File: src/rtl/pw_feature_streamer_if.sv
// Pixel/word stream bundle for pw_feature_streamer.
// PW_STREAMER_LAST_EN adds the last_out/frame_last_out markers.
interface pw_feature_streamer_if #(
  parameter int N           = 16,
  parameter int IN_CHANNELS = 16
);
  localparam int CW = (IN_CHANNELS > 1) ? $clog2(IN_CHANNELS) : 1;

  logic [IN_CHANNELS*N-1:0] pixel_in;
  logic                     pixel_valid;
  logic                     pixel_ready;
  logic                     stall_in;
  logic [N-1:0]             data_out;
  logic [CW-1:0]            channel_out;
  logic                     valid_out;
`ifdef PW_STREAMER_LAST_EN
  logic                     last_out;
  logic                     frame_last_out;

  modport master (
    output pixel_in, pixel_valid, stall_in,
    input  pixel_ready, data_out, channel_out, valid_out, last_out, frame_last_out
  );
  modport slave (
    input  pixel_in, pixel_valid, stall_in,
    output pixel_ready, data_out, channel_out, valid_out, last_out, frame_last_out
  );
`else
  modport master (
    output pixel_in, pixel_valid, stall_in,
    input  pixel_ready, data_out, channel_out, valid_out
  );
  modport slave (
    input  pixel_in, pixel_valid, stall_in,
    output pixel_ready, data_out, channel_out, valid_out
  );
`endif
endinterface

File: src/rtl/pw_feature_streamer.sv
// Pixel-to-channel-word serializer with a two-slot ping-pong pixel buffer.
// Optional PW_STREAMER_LAST_EN adds per-pixel and per-frame last markers.
module pw_feature_streamer #(
  parameter int N            = 16,
  parameter int IN_CHANNELS  = 16,
  parameter int FEATURE_SIZE = 112,
  parameter int REPEAT       = 1
) (
  input  logic                  clk,
  input  logic                  rst,
  input  logic                  en,
  pw_feature_streamer_if.slave  bus,
  output logic                  busy,
  output logic                  done
);
  localparam int CW     = (IN_CHANNELS > 1) ? $clog2(IN_CHANNELS) : 1;
  localparam int PIXELS = FEATURE_SIZE * FEATURE_SIZE;
  localparam int FW     = (PIXELS > 1) ? $clog2(PIXELS) : 1;
  localparam int RW     = (REPEAT > 1) ? $clog2(REPEAT) : 1;
  localparam logic [CW-1:0] CH_LAST  = CW'(IN_CHANNELS - 1);
  localparam logic [RW-1:0] REP_LAST = RW'(REPEAT - 1);
  localparam logic [FW-1:0] PIX_LAST = FW'(PIXELS - 1);

  typedef enum logic {S_IDLE, S_RUN} state_t;

  state_t                   r_state;
  logic [IN_CHANNELS*N-1:0] r_buf [2];
  logic                     r_wr_ptr;
  logic                     r_rd_ptr;
  logic [1:0]               r_occ;
  logic [CW-1:0]            r_ch;
  logic [RW-1:0]            r_rep;
  logic [FW-1:0]            r_frame;
  logic                     r_finish;
  logic                     r_pixel_ready;
  logic                     r_busy;
  logic                     r_done;
  logic                     r_valid;
  logic [N-1:0]             r_data;
  logic [CW-1:0]            r_channel;

  logic                     w_accept;
  logic                     w_emit;
  logic                     w_word_last;
  logic                     w_release;
  logic [1:0]               w_occ_next;
  state_t                   w_state_next;
  logic [N-1:0]             w_word [IN_CHANNELS];

  genvar gi;
  generate
    for (gi = 0; gi < IN_CHANNELS; gi++) begin : g_word
      assign w_word[gi] = r_buf[r_rd_ptr][gi*N +: N];
    end
  endgenerate

  // r_finish marks the gap cycle after the frame's final word; nothing is emitted then.
  always_comb begin
    w_accept     = bus.pixel_valid && r_pixel_ready;
    w_emit       = (r_state == S_RUN) && (r_occ != 2'd0) && !bus.stall_in && !r_finish;
    w_word_last  = (r_ch == CH_LAST) && (r_rep == REP_LAST);
    w_release    = w_emit && w_word_last;
    w_occ_next   = r_occ + {1'b0, w_accept} - {1'b0, w_release};
    w_state_next = r_state;
    if (r_finish) begin
      w_state_next = S_IDLE;
    end else if ((r_state == S_IDLE) && en) begin
      w_state_next = S_RUN;
    end
  end

  always_ff @(posedge clk) begin
    if (w_accept) begin
      r_buf[r_wr_ptr] <= bus.pixel_in;
    end
  end

  always_ff @(posedge clk) begin
    if (rst) begin
      r_state       <= S_IDLE;
      r_wr_ptr      <= 1'b0;
      r_rd_ptr      <= 1'b0;
      r_occ         <= 2'd0;
      r_ch          <= '0;
      r_rep         <= '0;
      r_frame       <= '0;
      r_finish      <= 1'b0;
      r_pixel_ready <= 1'b0;
      r_busy        <= 1'b0;
      r_done        <= 1'b0;
      r_valid       <= 1'b0;
      r_data        <= '0;
      r_channel     <= '0;
    end else begin
      r_state       <= w_state_next;
      r_occ         <= w_occ_next;
      r_pixel_ready <= (w_state_next == S_RUN) && (w_occ_next != 2'd2);
      r_busy        <= (w_state_next == S_RUN);
      r_done        <= r_finish;
      r_finish      <= w_release && (r_frame == PIX_LAST);
      r_valid       <= w_emit;
      if (w_accept) begin
        r_wr_ptr <= ~r_wr_ptr;
      end
      if (w_emit) begin
        r_data    <= w_word[r_ch];
        r_channel <= r_ch;
        if (w_word_last) begin
          r_rep    <= '0;
          r_ch     <= '0;
          r_rd_ptr <= ~r_rd_ptr;
          r_frame  <= (r_frame == PIX_LAST) ? '0 : r_frame + FW'(1);
        end else if (r_rep == REP_LAST) begin
          r_rep <= '0;
          r_ch  <= r_ch + CW'(1);
        end else begin
          r_rep <= r_rep + RW'(1);
        end
      end
    end
  end

`ifdef PW_STREAMER_LAST_EN
  logic r_last;
  logic r_frame_last;

  always_ff @(posedge clk) begin
    if (rst) begin
      r_last       <= 1'b0;
      r_frame_last <= 1'b0;
    end else begin
      r_last       <= w_release;
      r_frame_last <= w_release && (r_frame == PIX_LAST);
    end
  end

  assign bus.last_out       = r_last;
  assign bus.frame_last_out = r_frame_last;
`endif

  assign bus.pixel_ready = r_pixel_ready;
  assign bus.data_out    = r_data;
  assign bus.channel_out = r_channel;
  assign bus.valid_out   = r_valid;
  assign busy            = r_busy;
  assign done            = r_done;
endmodule

File: src/flat_wrapper.sv
// flat-port wrapper written by rule: the top's interface ports become plain ports
module pw_feature_streamer_flat 
#(
  parameter int N            = 16,
  parameter int IN_CHANNELS  = 16,
  parameter int FEATURE_SIZE = 112,
  parameter int REPEAT       = 1
)
  (clk, rst, en, busy, done, bus_pixel_in, bus_pixel_valid, bus_stall_in, bus_pixel_ready, bus_data_out, bus_channel_out, bus_valid_out);
  pw_feature_streamer_if #(.N(N), .IN_CHANNELS(IN_CHANNELS)) bus_i ();
  input  logic clk;
  input  logic rst;
  input  logic en;
  output logic busy;
  output logic done;
  input wire logic [$bits(bus_i.pixel_in)-1:0] bus_pixel_in;
  input wire logic [$bits(bus_i.pixel_valid)-1:0] bus_pixel_valid;
  input wire logic [$bits(bus_i.stall_in)-1:0] bus_stall_in;
  output wire logic [$bits(bus_i.pixel_ready)-1:0] bus_pixel_ready;
  output wire logic [$bits(bus_i.data_out)-1:0] bus_data_out;
  output wire logic [$bits(bus_i.channel_out)-1:0] bus_channel_out;
  output wire logic [$bits(bus_i.valid_out)-1:0] bus_valid_out;
  assign bus_i.pixel_in = bus_pixel_in;
  assign bus_i.pixel_valid = bus_pixel_valid;
  assign bus_i.stall_in = bus_stall_in;
  assign bus_pixel_ready = bus_i.pixel_ready;
  assign bus_data_out = bus_i.data_out;
  assign bus_channel_out = bus_i.channel_out;
  assign bus_valid_out = bus_i.valid_out;
  pw_feature_streamer #(.N(N), .IN_CHANNELS(IN_CHANNELS), .FEATURE_SIZE(FEATURE_SIZE), .REPEAT(REPEAT)) u_core (.clk(clk), .rst(rst), .en(en), .bus(bus_i), .busy(busy), .done(done));
endmodule
File: config.mk
export PLATFORM = asap7
export DESIGN_NAME = pw_feature_streamer_flat
export DESIGN_NICKNAME = d
export VERILOG_FILES = /design/src/rtl/pw_feature_streamer_if.sv /design/src/rtl/pw_feature_streamer.sv /design/src/flat_wrapper.sv
export SDC_FILE = /design/constraint.sdc
export NUM_CORES = 1
export LEC_CHECK = 0
export BUFFER_PORTS_ARGS = -buffer_cell BUFx2_ASAP7_75t_R
export CORE_ASPECT_RATIO = 1.5
export CORE_UTILIZATION = 40
export CORNER = BC
export DETAILED_ROUTE_END_ITERATION = 10
export GPL_ROUTABILITY_DRIVEN = 0
export PLACE_DENSITY = 0.67
export SLEW_MARGIN = 10
export SYNTH_ARGS = -nofsm -noshare
export SYNTH_HDL_FRONTEND = slang
export SYNTH_SLANG_ARGS = --single-unit
File: constraint.sdc
# times in ps, capacitances in fF
create_clock -name clk -period 280 [get_ports clk]
set_clock_uncertainty 15 [all_clocks]
set_input_delay 42 -clock clk [delete_from_list [all_inputs] [get_ports clk]]
set_output_delay 42 -clock clk [all_outputs]
set_load 2 [all_outputs]
* After elaboration in Yosys (flattened, before gate mapping) *
Memories as Yosys holds them, arrays and structs flattened. A register that Yosys moved wholly into a read port is not among the register bits.
Cells that the tools add are included.

storage, ports and cells
  register bits after elaboration = 48
  memory bits (writable) = 512
  input port bits = 261
  logic and storage cells = 57
  memories = 1

operators by class
  add/sub/neg operators = 5
  magnitude comparators = 1
  equal/unequal tests = 4
  mux-type cells = 14
  bitwise gates (word level) = 5
  reduce and logical (&&, ||, !) cells = 14

memory list
  memory        words  width  rd ports  clocked after memory_dff  wr ports  RTL line                   RTL
  u_core.r_buf  2      256    1         1                         1         pw_feature_streamer.sv:27  logic [IN_CHANNELS*N-1:0] r_buf [2];

operator list
  operator                                                  number
  binary-select mux 16 bit (select 4 bit)                   1
  two-way mux 16 bit                                        2
  adder 14 x 1 -> 14 bit, second input constant             1
  == test 14 bit, second input constant                     1
  two-way mux 14 bit                                        1
  logical AND 1 bit                                         9
  two-way mux 1 bit                                         8
  two-way mux 4 bit                                         2
  greater-or-equal comparator 5 bit, second input constant  1
  inverter 4 -> 5 bit                                       1
  adder 4 x 1 -> 4 bit, second input constant               1
  == test 4 bit, second input constant                      1
  != test 2 bit, second input constant                      2
  inverter 1 bit                                            4
  AND reduction 2 bit                                       2
  adder 2 x 1 -> 2 bit                                      1
  logical NOT 1 bit                                         2
  nonzero test 2 bit                                        1
  subtractor 2 x 1 -> 2 bit                                 1
  adder 1 bit, second input constant                        1

* Depth between registers and ports, before layout *
Gate-level depths: netlist (run 1).

  depth after elaboration = 8
  gate-level depth with buffers = 9
  gate-level depth less buffers = 6

* Least setup slack after synthesis (run 1) *
Ideal clock, no wire load.

  path type = register to register
  from = reg u_core.r_occ[0]
  to = reg u_core.r_frame[10]
  library setup time = 14.9 ps
  arrival time = 222.6 ps
  required time = 250.1 ps
  path slack = 27.5 ps
  stages on the path, launching flop included = 9
  clock period less this slack = 252.5 ps
  cells stage by stage = DFFHQNx1 -> AO21x1 -> OR4x1 -> BUFx3 -> OR3x1 -> BUFx3 -> OR4x1 -> XOR2x2 -> AND2x4

on the way
  word-level cells in the longest chain between the ends = 5

ends and longest elaborated chain
  element                               RTL line                    RTL
  start, declared                       pw_feature_streamer.sv:30   logic [1:0] r_occ;
  start signal, assigned                pw_feature_streamer.sv:96   r_occ <= w_occ_next;
  nonzero test 2 bit                    pw_feature_streamer.sv:60   w_emit = (r_state == S_RUN) && (r_occ != 2'd0) && !bus.stall_in && !r_finish;
  logical AND 1 bit (3 in series)       pw_feature_streamer.sv:60
  AND reduction 2 bit (no source line)  --
  end signal, assigned                  pw_feature_streamer.sv:112  r_frame <= (r_frame == PIX_LAST) ? '0 : r_frame + FW'(1);
  end, declared                         pw_feature_streamer.sv:33   logic [FW-1:0] r_frame;

No other way between the ends.
A chain may end at the register's enable or synchronous reset.

==> results of run 1 <==
routing by layer:
metal | track usage, % | up-vias
M4 | 2.660 | 223
M1 | - | 12592
M5 | 1.977 | 0
M2 | 23.54 | 16853
M3 | 23.97 | 1794
M7 | 0 | -
M6 | 0 | 0
cells by family after synthesis:
logic type | share of synthesized area [%]
simple gates | 22.53
xor+xnor | 0.3976
flops | 44.53
compound gates | 24.46
buf+inv | 8.080
final timing paths:
check	end	slack (ps)
worst max-delay path	u_core.bus.data_out[13]	-13
worst min-delay path	u_core.r_buf[0][110]	1
worst max register to register	u_core.bus.data_out[13]	-13
worst min register to register	u_core.r_frame[7]	33
cells in the mapped netlist, types with 9 or more instances:
| cell type | n |
|---|---|
| BUFx2 | 205 |
| NAND2x1 | 252 |
| NOR2x1 | 531 |
| INVx1 | 287 |
| OR2x2 | 9 |
| OA21x2 | 91 |
| AO21x1 | 566 |
| DFFHQNx1 | 560 |
| BUFx3 | 17 |
| AND2x2 | 10 |
| OR3x1 | 27 |
| OR4x1 | 58 |
| AND3x1 | 25 |
| OA211x2 | 248 |
| AND4x1 | 13 |
| OAI21x1 | 9 |
worst max-delay path: stages, from the launching register on:
cell,delay (ps)
DFFHQNx3,62
BUFx24,29
OA211x2,52
OA21x2,18
OR4x1,27
AND3x1,12
OR3x1,20
area by class of cell:
type / count / area share [%]
multi-input combinational: 1860 / 35.05
sequential: 560 / 32.91
clock inverter: 7 / 0.1704
clock buffer: 45 / 2.650
tap: 274 / 1.610
inverter: 289 / 2.553
timing repair buffer: 1648 / 25.05
metrics by stage:
step / area (um^2) / setup slack [ps] / util, %
4_1_cts: 453.8 / 21.14 / 49.71
3_3_place_gp: 389.8 / 24.63 / 42.70
2_1_floorplan: 366.7 / 27.50 / -
6_report: 496.3 / -12.72 / 54.37
5_1_grt: 496.3 / 2.996 / 54.37
3_5_place_dp: 389.8 / 22.79 / 42.70
sequential cells by signal (all words and copies together), names as in the netlist, named ones only:
name,cells
u_core.bus.channel_out,4
u_core.r_wr_ptr,1
u_core.bus.data_out,16
u_core.bus.valid_out,1
u_core.r_frame,14
u_core.r_state,1
u_core.r_finish,1
u_core.bus.pixel_ready,1
u_core.done,1
u_core.r_buf,512
u_core.r_ch,4
u_core.r_rd_ptr,1
u_core.r_occ,2
where the power goes:
part	switching (mW)	internal [mW]	leakage, nW
combinational	1.15	1.96	208
clock	1.12	1.36	13.6
sequential	0.673	4.45	86.1
==> flow_metrics.tcl, run 1 <==
set metrics [dict create \
    status "finished with violations" \
    violations "negative setup slack" \
    root_buffer "BUFx8" \
    synthDistinctLibCells 29 \
    drt-initial-drc-count 853 \
    postCtsSetupBuffers 0 \
    setup_viol 4 \
    hpwl_um 6810 \
    grt.overflow.total 0 \
    wl_m2_um 3652 \
    core_um2 912.8 \
    grt_pass1_vias 26266 \
    mostFrequentLayoutCell "BUFx2" \
    synth_largest_area_cell "DFFHQNx1" \
    power.total_mw 10.70 \
    multi_input_area_um2 174.0 \
    synth_area_leaders "DFFHQNx1 45%, AO21x1 14%, NOR2x1 13%, OA211x2 7.9%, NAND2x1 6.0%" \
    timing.final.ws_setup_ps -12.72 \
    area_delta_synth_final_pct 35.36 \
    hold-path-cell-count 5 \
    m3_wirelength_um 5493 \
    hold_violations 0 \
    start_util_pct 40.17 \
    max_freq_ghz 3.416 \
    antennaDiodeCount 0 \
    clkTransAtPathRegs_ps 16 \
    power_leakage_nw 307.8 \
    grt_max_degree 99 \
    drv_slew 0 \
    tightest_slew_ps 162.6 \
    drv_cap 0 \
    ant_nets 0 \
    period_minus_slack_ps 292.7 \
    clk_latency_ps 80 \
    rows 137 \
    drc 0 \
    syn-num-nets 3196 \
    ys_seq_area_share_pct 44.53 \
    synth_flop_cell "DFFHQNx1" \
    async_flop_share_pct 0 \
    numCtsBuffers 28 \
    regArea_um2 163.4 \
    top_layer "M5" \
    ir_worst_vdd_mv 8.095 \
    worst_ep_required_time_ps 338 \
    setup_tns_ps -35.92 \
    fp.dieH_um 39.08 \
    yosys_register_bits 560 \
    finalNonFillerCells 4683 \
    synth_top_area_share_pct 44.53 \
    whs_ps 1.199 \
    cp-start-kind "register" \
    htree_levels 1 \
    hp-start "bus_pixel_in[110]" \
    cts_buffer_depth 3 \
    crit_type "reg -> reg" \
    rsz0062_at_grt "false" \
    avgSynthCellArea_um2 0.1249 \
    crit_fanout 80 \
    powerDensity_mw_per_mm2 21560 \
    clkSinkCount 560 \
    io_pins 285 \
    min_path_type "in -> reg" \
    track_usage_pct 10.80 \
    final_cell_mix "1,555 x BUFx2, 566 x AO21x1, 557 x DFFHQNx1, 531 x NOR2x1, 287 x INVx1" \
    cts_hold_buf 686 \
    synth_area_um2 366.7 \
    die_area_mm2 0.001044 \
    drive_gt1_share_pct 47.06 \
    max_slew_margin_pct 49.19 \
    wire_per_inst_um 2.228 \
    cp.arrival_ps 351 \
    drt_pre_antenna_iters 4 \
    io_buffers 284 \
    synthCells 2935 \
    fill_cells 4452 \
    die_w_um 26.72 \
    vias_per_cell 6.718 \
    cts_tree "built" \
    post-place-cells 3362 \
    grt_pass1_wl_um 14280 \
    drt_wl_total_um 10440 \
    ys_warn_count 1 \
    wl_m4_um 988 \
    via_count 31462 \
    fin_nets 4648 \
    post_cts_resized 0 \
    end_kind "register" \
    worstRegToRegCells 6 \
    min_period_over_period_pct 104.5 \
]
(Power assumes the default switching activity.)
==> run 2, diff against run 1 <==
--- a/config.mk
+++ b/config.mk
@@ -14,2 +14,3 @@
 export PLACE_DENSITY = 0.67
+export REMOVE_ABC_BUFFERS = 1
 export SLEW_MARGIN = 10
==> constraint.sdc (replaced) <==
# times in ps, capacitances in fF
create_clock -name clk -period 295 [get_ports clk]
set_clock_uncertainty 15 [all_clocks]
set_input_delay 59 -clock clk [delete_from_list [all_inputs] [get_ports clk]]
set_output_delay 59 -clock clk [all_outputs]
set_load 2 [all_outputs]
==> flow_metrics.tcl, run 2 (same netlist as run 1, synthesis figures left out) <==
set metrics [dict create \
    cp_slowest_cell "DFFHQNx3" \
    powerDensity_mw_per_mm2 20830 \
    ir_worst_vdd_mv 8.385 \
    ant_nets 0 \
    combPwrFrac_pct 26.4 \
    end_kind "register" \
    cp.buffers_inverters 2 \
    top_register "u_core.r_buf" \
    drt-initial-drc-count 642 \
    drv_cap 0 \
    crit_type "reg -> reg" \
    use_m3_pct 20.84 \
    min_path_type "in -> reg" \
    path_delay_family "compound AO/OA/AOI/OAI gates" \
    via_count 27777 \
    antennaDiodeCount 0 \
    drive_gt1_share_pct 39.39 \
    min_period_over_period_pct 89.74 \
    vias_per_cell 6.737 \
    die_w_um 26.72 \
    wire_per_inst_um 2.115 \
    status "finished, final reports clean" \
    fp.dieH_um 39.08 \
    rows 137 \
    grtUsagem4_pct 1.412 \
    whs_ps 3.429 \
    multi_input_area_um2 174.0 \
    setup_viol 0 \
    largest_register_ff_count 512 \
    slowest_delay_ps 66 \
    track_usage_pct 9.815 \
    numCtsBuffers 27 \
    worst_ep_required_time_ps 352 \
    htree_levels 1 \
    cts_tree "built" \
    core_um2 912.8 \
    pwr-share-seq_pct 51.2 \
    cp.arrival_ps 321 \
    switchingPower_mw 2.562 \
    rsz0062_at_grt "false" \
    drc 0 \
    root_buffer "BUFx8" \
    cts_hold_buf 683 \
    io_pins 285 \
    max_slew_margin_pct 54.02 \
    power_leakage_nw 280.5 \
    grt_pass1_vias 25766 \
    clkTransAtPathRegs_ps 16 \
    max_freq_ghz 3.778 \
    hpwl_um 5798 \
    period_minus_slack_ps 264.7 \
    drt_pre_antenna_iters 4 \
    clk_latency_ps 76 \
    clkSinkCount 560 \
    power.total_mw 9.444 \
    sw_frac_of_total_pct 27.13 \
    grt.busiest_layer "M2" \
    crit_fanout 34 \
    fill_cells 4608 \
    power.share.clock_pct 22.3 \
    internal_power_mw 6.882 \
    mostFrequentLayoutCell "BUFx2" \
    cp_cell_sequence "BUFx6f -> BUFx6f -> OA211x2 -> OA21x2 -> OR4x1 -> AO21x1 -> AO21x1" \
    grt.overflow.total 0 \
    regArea_um2 163.4 \
    drt_wl_total_um 8720 \
    postCtsSetupBuffers 0 \
    tightest_slew_ps 147.1 \
    setup_tns_ps 0 \
    gr-usage-m2_pct 23.26 \
    post_cts_resized 0 \
    area_delta_synth_final_pct 23.64 \
    grt_pass1_wl_um 13260 \
    hold_violations 0 \
    start_util_pct 40.17 \
    cp-start-kind "register" \
    final_cell_mix "1,002 x BUFx2, 566 x AO21x1, 557 x DFFHQNx1, 530 x NOR2x1, 287 x INVx1" \
    die_area_mm2 0.001044 \
    cts_buffer_depth 3 \
    grt_max_degree 56 \
    fin_nets 4091 \
    drv_slew 0 \
    io_buffers 284 \
]
## run 2: final cells by class
cell class	instances	area share [%]
Multi-Input combinational cell	1860	38.39
Sequential cell	560	36.03
Timing Repair Buffer	1092	18.33
Inverter	289	2.795
Clock buffer	41	2.467
Tap cell	274	1.762
Clock inverter	7	0.2219
## run 2: path summary, 6_finish.rpt
kind / slack [ps] / cells past startpoint / from / endpoint
setup / recovery: 30 / 7 / register / u_core.bus.data_out[1]
hold / removal: 3 / 3 / rst / u_core.r_frame[12]
setup reg to reg: 30 / 7 / register / u_core.bus.data_out[1]
hold reg to reg: 33 / 2 / u_core.r_frame[7] / u_core.r_frame[7]
## run 2: stage by stage
stage	worst slack, ps	util [%]	cell area (um^2)	cells
final	30.28	49.66	453.3	4123
after global routing	26.24	49.66	453.3	4123
after CTS	36.55	49.42	451.1	4093
after detailed placement	34.52	42.63	389.2	3362
after global placement	35.61	42.63	389.2	3362
after floorplan	-1266	-	349.7	2709
## run 2: worst min-delay path, cell delays in order
cell	delay [ps]
BUFx2	11
BUFx2	24
AOI21x1	9
## run 2: power groups by stage
stage | Clock, mW | Sequential [mW] | Combinational [mW]
after global placement | 0 | 4.94 | 2.13
after detailed placement | 0 | 4.93 | 2.15
after CTS | 2.13 | 4.85 | 2.48
after floorplan | 0 | 4.89 | 2.44
final | 2.11 | 4.84 | 2.50
after global routing | 2.20 | 4.88 | 2.63
## run 2: per-layer routing
metal	up-vias	routed length, um
M1	11475	-
M2	14894	3599
M3	1206	4290
M4	196	560
M5	4	269
M6	2	0
M7	-	0
==> run 3, diff against run 2 <==
BUFFER_PORTS_ARGS = -buffer_cell BUFx3_ASAP7_75t_R   (was -buffer_cell BUFx2_ASAP7_75t_R)
TNS_END_PERCENT = 30   (was unset)
==> flow_metrics.tcl, run 3 (same netlist as run 1, synthesis figures left out) <==
set metrics [dict create \
    wire_per_inst_um 2.092 \
    cts_buffer_depth 3 \
    hold_violations 0 \
    ant_nets 0 \
    crit_fanout 48 \
    hpwl_um 5743 \
    switchingPower_mw 2.608 \
    mostFrequentLayoutCell "BUFx2" \
    drt_pre_antenna_iters 4 \
    min_period_over_period_pct 92.50 \
    clkTransAtPathRegs_ps 17 \
    drv_slew 0 \
    period_minus_slack_ps 272.9 \
    vias_per_cell 6.683 \
    power.share.clock_pct 22.0 \
    grt_pass1_vias 26043 \
    design_area_um2 467.7 \
    post-place-cells 3349 \
    io_pins 285 \
    cp.arrival_ps 328 \
    track_usage_pct 9.937 \
    final_cell_mix "863 x BUFx2, 566 x AO21x1, 557 x DFFHQNx1, 530 x NOR2x1, 328 x BUFx3" \
    root_buffer "BUFx8" \
    via_count 28455 \
    cp_slowest_cell "DFFHQNx3" \
    clkSinkCount 560 \
    worst_ep_required_time_ps 350 \
    grt_max_degree 125 \
    top_register "u_core.r_buf" \
    fin_nets 4223 \
    sw_frac_of_total_pct 27.00 \
    area_delta_synth_final_pct 27.56 \
    crit_type "reg -> reg" \
    internal_power_mw 7.049 \
    whs_ps 3.803 \
    cp_cell_sequence "BUFx6f -> BUFx6f -> OA211x2 -> OA21x2 -> OR4x1 -> AND4x1 -> AO21x1" \
    use_m3_pct 20.61 \
    grt.overflow.total 0 \
    max_slew_margin_pct 40.05 \
    grt_pass1_wl_um 13410 \
    pwr-share-seq_pct 50.2 \
    status "finished, final reports clean" \
    post-route-util_pct 51.24 \
    antennaDiodeCount 0 \
    die_w_um 26.72 \
    start_util_pct 40.17 \
    powerDensity_mw_per_mm2 20650 \
    grtUsagem4_pct 1.520 \
    cp-start-kind "register" \
    io_buffers 284 \
    gr-usage-m2_pct 23.57 \
    grt.busiest_layer "M2" \
    placed_area_um2 393.2 \
    power_leakage_nw 293.0 \
    tightest_slew_ps 191.8 \
    htree_levels 1 \
    combPwrFrac_pct 27.8 \
    numCtsBuffers 28 \
    drc 0 \
    core_um2 912.8 \
    drt_wl_total_um 8907 \
    cts_tree "built" \
    post_cts_resized 0 \
    postCtsSetupBuffers 0 \
    max_freq_ghz 3.665 \
    die_area_mm2 0.001044 \
    ir_worst_vdd_mv 6.920 \
    drv_cap 0 \
    finalNonFillerCells 4258 \
    rsz0062_at_grt "false" \
    end_kind "register" \
    drive_gt1_share_pct 41.44 \
    drt-initial-drc-count 699 \
    clk_latency_ps 79 \
    cp_common_cell "BUFx6f" \
    fp.dieH_um 39.08 \
    cts_hold_buf 682 \
    min_path_type "in -> reg" \
    setup_viol 0 \
    rows 137 \
    slowest_delay_ps 55 \
    largest_register_ff_count 512 \
]
run 3: power groups by stage:
stage	combinational (mW)	clock (mW)	sequential, mW
after floorplan	2.44	0	4.89
after global placement	2.17	0	4.94
after detailed placement	2.18	0	4.93
after CTS	2.61	2.15	4.85
after global routing	2.83	2.22	4.89
final	2.69	2.13	4.84
run 3: per-layer routing:
metal / vias up / routed length [um]
M7: - / 0
M6: 0 / 0
M5: 0 / 348
M4: 216 / 605
M3: 1189 / 4357
M2: 15307 / 3595
M1: 11743 / -
run 3: area by class of cell:
| type | instances | area (um^2) |
|---|---|---|
| Inverter | 289 | 12.67 |
| Clock inverter | 5 | 0.4957 |
| Tap cell | 274 | 7.990 |
| Sequential cell | 560 | 163.4 |
| Multi-Input combinational cell | 1860 | 174.0 |
| Fill cell | 4634 | 445.1 |
| Timing Repair Buffer | 1223 | 97.58 |
| Clock buffer | 47 | 11.61 |
run 3: critical path: cells and delay by family (launching register included):
kind | cells | cell delay [ps]
AO/OA/AOI/OAI | 3 | 76
buffers and inverters | 2 | 44
AND/OR/NAND/NOR | 2 | 38
flip-flops | 1 | 55
run 3: path summary, 6_finish.rpt:
check | from | endpoint | slack (ps) | cells after the start
max | register | u_core.bus.data_out[3] | 22 | 7
min | bus_pixel_in[56] | u_core.r_buf[1][56] | 4 | 4
max reg2reg | register | u_core.bus.data_out[3] | 22 | 7
min reg2reg | u_core.r_frame[7] | u_core.r_frame[7] | 33 | 2
run 3: per-stage QoR:
| step | setup TNS [ps] | power (mW) | worst slack, ps |
|---|---|---|---|
| 2_1_floorplan | -586321 | 7.326 | -1266 |
| 3_3_place_gp | 0 | 7.106 | 43.24 |
| 3_5_place_dp | 0 | 7.116 | 41.22 |
| 4_1_cts | 0 | 9.603 | 39.16 |
| 5_1_grt | 0 | 9.938 | 6.421 |
| 6_report | 0 | 9.658 | 22.13 |
